===== src/rtl/dsm2_stim_echip65.sv =====
// Digital 2nd-order delta-sigma stimulus for the CIC3 filter row: one shared bitstream, masked per channel.
// Optional dither (LFSR LSB as +/-1 into the first integrator) is built when DSM2_DITHER_EN is defined.
module dsm2_stim_echip65 #(
    parameter int NUM_CH = 12,
    parameter int CNT_W  = 16
) (
    input  logic              clk,
    input  logic              reset,
    input  logic              mod_en,
    input  logic [15:0]       x_in,
    input  logic              start,
    input  logic              abort,
    input  logic [CNT_W-1:0]  burst_len,
    input  logic [NUM_CH-1:0] chan_mask,
    output logic [NUM_CH-1:0] out,
    output logic              busy,
    output logic              done
);

    localparam logic [1:0] ST_IDLE = 2'd0;
    localparam logic [1:0] ST_RUN  = 2'd1;
    localparam logic [1:0] ST_DONE = 2'd2;

    localparam logic signed [21:0] I1_MAX = 22'sd524287;
    localparam logic signed [21:0] I1_MIN = -22'sd524288;
    localparam logic signed [25:0] I2_MAX = 26'sd8388607;
    localparam logic signed [25:0] I2_MIN = -26'sd8388608;

    logic [1:0]        state_q, state_d;
    logic [19:0]       i1_q, i1_d;
    logic [23:0]       i2_q, i2_d;
    logic              bit_q, bit_d;
    logic [CNT_W-1:0]  count_q, count_d;
    logic              cont_q, cont_d;
    logic [NUM_CH-1:0] out_q, out_d;

    logic signed [21:0] fb1, dith, i1_sum;
    logic signed [25:0] fb2, i2_sum;
    logic [19:0]        i1_sat;
    logic [23:0]        i2_sat;
    logic               out_live;

`ifdef DSM2_DITHER_EN
    logic [15:0] lfsr_q, lfsr_d;
    assign dith = lfsr_q[0] ? 22'sd1 : -22'sd1;
`else
    assign dith = 22'sd0;
`endif

    // Wide sums so the clamp sees the true value before truncation.
    always_comb begin
        fb1    = bit_q ? 22'sd32768 : -22'sd32768;
        fb2    = bit_q ? 26'sd32768 : -26'sd32768;
        i1_sum = $signed({{6{x_in[15]}}, x_in}) + $signed({{2{i1_q[19]}}, i1_q}) - fb1 + dith;
        i2_sum = $signed({{2{i2_q[23]}}, i2_q}) + $signed({{6{i1_q[19]}}, i1_q}) - fb2;
        if (i1_sum > I1_MAX)      i1_sat = 20'h7FFFF;
        else if (i1_sum < I1_MIN) i1_sat = 20'h80000;
        else                      i1_sat = i1_sum[19:0];
        if (i2_sum > I2_MAX)      i2_sat = 24'h7FFFFF;
        else if (i2_sum < I2_MIN) i2_sat = 24'h800000;
        else                      i2_sat = i2_sum[23:0];
    end

    always_comb begin
        state_d = state_q;
        i1_d    = i1_q;
        i2_d    = i2_q;
        bit_d   = bit_q;
        count_d = count_q;
        cont_d  = cont_q;
`ifdef DSM2_DITHER_EN
        lfsr_d  = lfsr_q;
`endif
        case (state_q)
            ST_IDLE: begin
                if (start) begin
                    state_d = ST_RUN;
                    i1_d    = '0;
                    i2_d    = '0;
                    bit_d   = 1'b0;
                    count_d = burst_len;
                    cont_d  = (burst_len == '0);
`ifdef DSM2_DITHER_EN
                    lfsr_d  = 16'hACE1;
`endif
                end
            end
            ST_RUN: begin
                if (abort) begin
                    state_d = ST_IDLE;
                end else if (!cont_q && count_q == '0) begin
                    state_d = ST_DONE;
                end else if (mod_en) begin
                    i1_d  = i1_sat;
                    i2_d  = i2_sat;
                    bit_d = ~i2_sat[23];
                    if (!cont_q) count_d = count_q - 1'b1;
`ifdef DSM2_DITHER_EN
                    lfsr_d = {lfsr_q[14:0], lfsr_q[15] ^ lfsr_q[13] ^ lfsr_q[12] ^ lfsr_q[10]};
`endif
                end
            end
            ST_DONE: state_d = ST_IDLE;
            default: state_d = ST_IDLE;
        endcase
    end

    // out shows the previous bit only while staying in RUN; any exit or entry blanks it.
    assign out_live = (state_q == ST_RUN) && (state_d == ST_RUN);

    for (genvar gi = 0; gi < NUM_CH; gi++) begin : g_out
        assign out_d[gi] = out_live & bit_q & chan_mask[gi];
    end

    always_ff @(posedge clk) begin
        if (reset) begin
            state_q <= ST_IDLE;
            i1_q    <= '0;
            i2_q    <= '0;
            bit_q   <= 1'b0;
            count_q <= '0;
            cont_q  <= 1'b0;
            out_q   <= '0;
`ifdef DSM2_DITHER_EN
            lfsr_q  <= 16'hACE1;
`endif
        end else begin
            state_q <= state_d;
            i1_q    <= i1_d;
            i2_q    <= i2_d;
            bit_q   <= bit_d;
            count_q <= count_d;
            cont_q  <= cont_d;
            out_q   <= out_d;
`ifdef DSM2_DITHER_EN
            lfsr_q  <= lfsr_d;
`endif
        end
    end

    assign out  = out_q;
    assign busy = (state_q == ST_RUN);
    assign done = (state_q == ST_DONE);

endmodule


===== config.mk =====
export PLATFORM = asap7
export DESIGN_NAME = dsm2_stim_echip65
export DESIGN_NICKNAME = d
export VERILOG_FILES = /design/src/rtl/dsm2_stim_echip65.sv
export SDC_FILE = /design/constraint.sdc
export NUM_CORES = 1
export LEC_CHECK = 0
export BUFFER_PORTS_ARGS = -buffer_cell BUFx3_ASAP7_75t_R
export CORE_ASPECT_RATIO = 1.25
export CORE_MARGIN = 0.75
export CORE_UTILIZATION = 56
export CORNER = WC
export CTS_CLUSTER_DIAMETER = 20
export DETAILED_ROUTE_END_ITERATION = 16
export PLACE_DENSITY = 0.89
export SYNTH_ARGS = -nofsm -noshare
export SYNTH_HDL_FRONTEND = slang
export SYNTH_SLANG_ARGS = --single-unit

===== constraint.sdc =====
# times in ps, capacitances in fF
create_clock -name clk -period 1190 [get_ports clk]
set_clock_uncertainty 15 [all_clocks]
set_input_delay 178.5 -clock clk [delete_from_list [all_inputs] [get_ports clk]]
set_output_delay 178.5 -clock clk [all_outputs]
set_load 3 [all_outputs]

==> flow_summary.ini, run 1 <==
[outcome]
status = completed

[min_path]
min_to = count_q[6]
holdPathStages = 2
hold_path.class = flop to flop
hold_start = count_q[6]

[setup_path]
crit_type = flop to flop
cp_data_required_time_ps = 1271
r2r_end = i2_q[22]
r2r-start = bit_q
end_kind = flop
reg2reg_depth = 12
r2r_slack_ps = 151
cp.arrival_ps = 1119
critPathLaunchType = flop
critPathMaxFanout = 23

[pwr]
pwr-share-seq = 0.318
pwr-share-clk = 0.255
p_int_mw = 0.137
power.leakage_nw = 1770
power.switching_mw = 0.0678
p_sw_frac = 0.328
p_per_area_nw_per_um2 = 1630
irDropWorstVdd_uv = 860
power_frac_comb = 0.427

[detailed_routing]
avgViaCountPerCell = 7.74
num_vias = 8821
firstDrtPassIters = 4
m2Wirelength_um = 771
ant_nets = 0
drc = 0
routed_wirelength_um = 2280
route.m4.wl_um = 132
avgRoutedWirePerCell_um = 2.01
wl_m3_um = 1310
drtIter0Drc = 214

[clock_network]
cts_root_buf = BUFx4
cts_resized = 0
cts.sinks = 76
cts_buffer_depth = 2
holdBufCountCts = 0
cts_tree = built
clk_latency_ps = 99
path_clk_slew_ps = 40
post-cts-setup-buffer-count = 0
htreeDepth = 3
cts_made_buffers = 9

[global_routing]
grt_max_degree = 39
grt_pass1_vias = 8220
grt_pass1_wl_um = 3680
grt.overflow.total = 0
grt_use_total = 0.106

[sta]
period_needed_ps = 1039
setup_ws_ps = 151
fin_crit_sh = 0.873
slew_viol_final = 0
grt_setup_unrepaired = false
finalHoldViolCount = 0
setup_viol = 0
fin_setup_tns_ps = 0
whs_ps = 82.8
fmax_ghz = 0.963
worst_pin_slew_ps = 266
max-slew-margin-rel = 0.170

[placed_design]
port_buffers = 62
place_hpwl_um = 1800
dp_slack_ps = 162
gp_congestion = 0.576

[yosys]
yosysUniqueCellTypes = 44
yosysWarnings = 1
syn_area_um2 = 123
ys_seq_area_frac = 0.180
postSynthAreaPerCell_um2 = 0.119
ys_ff_latch = 76
async_flop_share = 0
syn-num-nets = 1092
synth_cells = 1034
ys.flop_type = DFFHQNx1

[die]
dieArea_um2 = 267
coreArea_um2 = 218
io_pins = 63
fp.dieH_um = 18.1
num_rows = 61
die_x_um = 14.8
start_util = 0.566

[final_layout]
final_common_cell = AO21x1
drive_gt1_frac = 0.442
n_antenna_cell = 0
layout.nets = 1070
fillCellCount = 1113
area_growth_pct = 3.11
final_core_util = 0.584
layout_common_cells = AO21x1 (109), AND2x2 (83), XNOR2x2 (79)

[flow_run]
maxCapViolCount = 0
-- critical path, stage by stage, from the launching register on --
cell and delay (ps):
DFFHQNx1 85, INVx1 116, FAx1 181, XOR2x2 90, NAND2x1 29, OA221x2 64
OR4x1 61, NAND2x1 21, AO31x2 41, XOR2x2 60, AO21x1 112, OA211x2 108
OA211x2 50
-- routing by layer --
metal  part of all wire  GRT usage
M4                0.058     0.0167
M5                0.031     0.0271
M7                    0          0
M2                 0.34      0.214
M3                 0.57      0.249
M6                    0          0
-- power groups by stage --
| stage | sequential [mW] | clock, mW | combinational, mW |
|---|---|---|---|
| floorplan | 0.0669 | 0 | 0.0821 |
| global placement | 0.0683 | 0 | 0.0870 |
| detailed placement | 0.0684 | 0 | 0.0878 |
| CTS | 0.0658 | 0.0527 | 0.0881 |
| global route | 0.0660 | 0.0551 | 0.0922 |
| finish | 0.0658 | 0.0528 | 0.0884 |
-- cell type report --
cell class,instances,area [um2],area share
well taps,122,3.56,0.0280
clock inverters,3,0.744,0.00584
clock buffers,13,2.07,0.0163
repair buffers,67,5.80,0.0456
inverters,75,3.30,0.0259
multi-input cells,783,89.6,0.704
flip-flops and latches,76,22.2,0.174
-- through the flow --
step,power [mW],std cells,cell area [um2]
after global routing,0.213,1139,127
after global placement,0.155,1123,124
after CTS,0.207,1139,127
after detailed placement,0.156,1123,124
after floorplan,0.149,1034,123
final,0.207,1139,127
-- cell usage after synthesis, types with 14 or more instances --
cell type / n / area (um2)
INVx1: 74 / 3.24
BUFx3: 20 / 1.75
AND3x1: 34 / 2.97
AND2x2: 83 / 7.26
MAJx2: 14 / 1.84
OAI21x1: 54 / 6.30
OA21x2: 56 / 5.72
NOR2x1: 28 / 2.45
OR2x2: 21 / 1.84
OR3x1: 24 / 2.10
BUFx2: 70 / 5.10
AO21x1: 109 / 9.54
AOI21x1: 33 / 3.85
AND4x1: 18 / 1.84
OA211x2: 48 / 5.60
XNOR2x2: 79 / 12.7
XOR2x2: 43 / 6.90
DFFHQNx1: 76 / 22.2
NAND2x1: 45 / 3.94
AO32x1: 18 / 2.10
-- flip-flops by register name, indices dropped and copies added, names as in the netlist --
signal,count
cont_q,1
bit_q,1
i1_q,20
count_q,16
out,12
i2_q,24
state_q,2
-- kinds of logic (layout without fill, tap and decap cells) --
| kind of cell | Yosys count | count (layout) | synth area share |
|---|---|---|---|
| AOI/OAI and AO/OA | 362 | 362 | 0.331 |
| and+or+nand+nor | 275 | 275 | 0.206 |
| DFF | 76 | 76 | 0.180 |
| xor gates and xnor gates | 123 | 123 | 0.160 |
| buffers and inverters | 175 | 158 | 0.0943 |
| adders and majority gates | 23 | 23 | 0.0298 |
-- worst max path at each step --
stage / from / end / slack, ps / cells after the start
floorplan: bit_q / i2_q[4] / 228 / 16
global placement: bit_q / i2_q[22] / 173 / 12
detailed placement: bit_q / i2_q[22] / 162 / 12
CTS: bit_q / i2_q[22] / 156 / 12
global route: bit_q / i2_q[1] / 118 / 12
finish: bit_q / i2_q[22] / 151 / 12
No activity file was read; power rests on OpenSTA's default activity.
==> run 2, diff against run 1 <==
Settings changed: ABC_AREA from default to 1.
==> run 2 against run 1 <==
  * First-iteration DRC count down 49%
  * Synthesized area down 0.76%
  * Utilization up 1.7 points
  * Critical endpoint is now i2_q[9]
  * Largest power group unchanged
  * Setup slack better by 43 ps
  * Highest routed layer unchanged
==> flow_summary.ini, run 2 <==
[outcome]
status = completed

[global_routing]
grt_pass1_vias = 8154
grt_pass1_wl_um = 3570
grt_max_degree = 48
grt.overflow.total = 0
grt_use_total = 0.102

[sta]
setup_ws_ps = 195
slew_viol_final = 0
setup_viol = 0
finalHoldViolCount = 0
fin_setup_tns_ps = 0
worst_pin_slew_ps = 278
period_needed_ps = 995
whs_ps = 76.7
fin_crit_sh = 0.836
grt_setup_unrepaired = false
fmax_ghz = 1.00
max-slew-margin-rel = 0.131

[final_layout]
top_register = i2_q
largest_register_ff_count = 24
n_antenna_cell = 0
multi_input_area_um2 = 89.8
final_core_util = 0.601
drive_gt1_frac = 0.304
layout_common_cells = INVx1 (134), AOI21x1 (131), NOR2x1 (103), OAI21x1 (103), NAND2x1 (102)
regArea_um2 = 22.2
final_common_cell = INVx1
fillCellCount = 1084
top_regs = i2_q x24, i1_q x20, count_q x16
layout.nets = 1154
area_growth_pct = 6.54

[placed_design]
place_hpwl_um = 1730
port_buffers = 62
dp_slack_ps = 213
gp_congestion = 0.546

[clock_network]
cts_tree = built
cts_root_buf = BUFx4
cts.sinks = 76
post-cts-setup-buffer-count = 0
htreeDepth = 3
path_clk_slew_ps = 38
cts_resized = 0
holdBufCountCts = 0
clk_latency_ps = 97
cts_made_buffers = 9
cts_buffer_depth = 2

[detailed_routing]
avgViaCountPerCell = 6.75
firstDrtPassIters = 4
drtIter0Drc = 109
avgRoutedWirePerCell_um = 1.72
top_layer_used = M5
m2Wirelength_um = 719
wl_m3_um = 1200
ant_nets = 0
num_vias = 8260
routed_wirelength_um = 2100
drc = 0
route.m4.wl_um = 137

[yosys]
syn_area_um2 = 122
yosysWarnings = 1
yosysMostFrequentCell = INVx1
postSynthAreaPerCell_um2 = 0.116
synth_cells = 1054
async_flop_share = 0
ys_top_cells_by_count = INVx1 (134), AOI21x1 (131), NOR2x1 (103), OAI21x1 (103), NAND2x1 (102)
ys_ff_latch = 76
syn-num-nets = 1112
yosys.area.top_type = DFFHQNx1
ys.flop_type = DFFHQNx1
yosysUniqueCellTypes = 36
ys_seq_area_frac = 0.181
synth_area_leaders = DFFHQNx1 (18%), XOR2x2 (13%), AOI21x1 (12%)
synth_top_area_frac = 0.181

[setup_path]
cp_data_required_time_ps = 1263
crit_path_start = bit_q
r2r_slack_ps = 195
reg2reg_depth = 16
r2r-start = bit_q
crit_type = flop to flop
cp.arrival_ps = 1069
critPathMaxFanout = 23
r2r_end = i2_q[9]
critPathLaunchType = flop
end_kind = flop

[flow_run]
maxCapViolCount = 0

[min_path]
min_to = state_q[1]
holdPathStages = 1
hold_start = cont_q
hold_path.class = flop to flop

[die]
num_rows = 61
dieArea_um2 = 266
fp.dieH_um = 18.0
die_x_um = 14.7
start_util = 0.564
coreArea_um2 = 217
io_pins = 63

[pwr]
power.leakage_nw = 1630
irDropWorstVdd_uv = 830
p_per_area_nw_per_um2 = 1870
run 2: cell count changes after synthesis, sizes merged, moves of 60 or more:
cell   delta
AOI21    +98
NOR2     +80
BUF      -60
XOR2     +62
AO21     -66
INV      +68
run 2: cells by family after synthesis:
family / synth area share
adder cells (fa/ha/maj): 0.0182
AND/OR/NAND/NOR: 0.274
AO/OA/AOI/OAI: 0.274
flip-flops: 0.181
XOR/XNOR: 0.167
buffers and inverters: 0.0856
run 2: metal layers:
metal	track usage	vias to the layer above
M1	-	3416
M2	0.204	4465
M3	0.243	329
M4	0.0185	50
M5	0.0224	0
M6	0	0
M7	0	-
run 2: worst max-delay path by stage:
| stage | endpoint | cells past startpoint |
|---|---|---|
| final | i2_q[9] | 16 |
| after global routing | i2_q[5] | 16 |
| after CTS | i2_q[9] | 16 |
| after detailed placement | i2_q[9] | 16 |
| after global placement | i2_q[3] | 16 |
| after floorplan | i2_q[22] | 17 |
run 2: critical path, stage by stage, from the launching register on:
cell	delay (ps)
DFFHQNx1	135
INVx1	139
FAx1	147
OR3x1	74
NAND2x1	29
INVx1	25
NAND2x1	33
NOR2x1	37
NAND2x1	27
AOI21x1	24
OAI21x1	27
AOI21x1	34
AOI21x1	24
BUFx2	110
NOR2x1	51
OAI21x1	27
AOI21x1	20
run 2: where the power goes:
group          switching (mW)  leakage, nW  internal (mW)  total [mW]
Clock                  0.0225         43.7         0.0282      0.0507
Sequential            0.00275          195         0.0630      0.0659
Combinational          0.0694         1390         0.0559       0.127
Total                  0.0946         1630          0.147       0.243
run 2: layout make-up:
type / instances / area share
inverters: 143 / 0.0493
flip-flops and latches: 76 / 0.170
multi-input cells: 795 / 0.689
clock inverters: 3 / 0.00190
repair buffers: 71 / 0.0473
clock buffers: 13 / 0.0159
well taps: 122 / 0.0273
run 2: metrics by stage:
| step | total power [mW] | std cells | cell area, um2 |
|---|---|---|---|
| after CTS | 0.244 | 1223 | 130 |
| after detailed placement | 0.195 | 1207 | 128 |
| final | 0.243 | 1223 | 130 |
| after global routing | 0.252 | 1223 | 130 |
| after global placement | 0.194 | 1207 | 128 |
| after floorplan | 0.184 | 1054 | 122 |
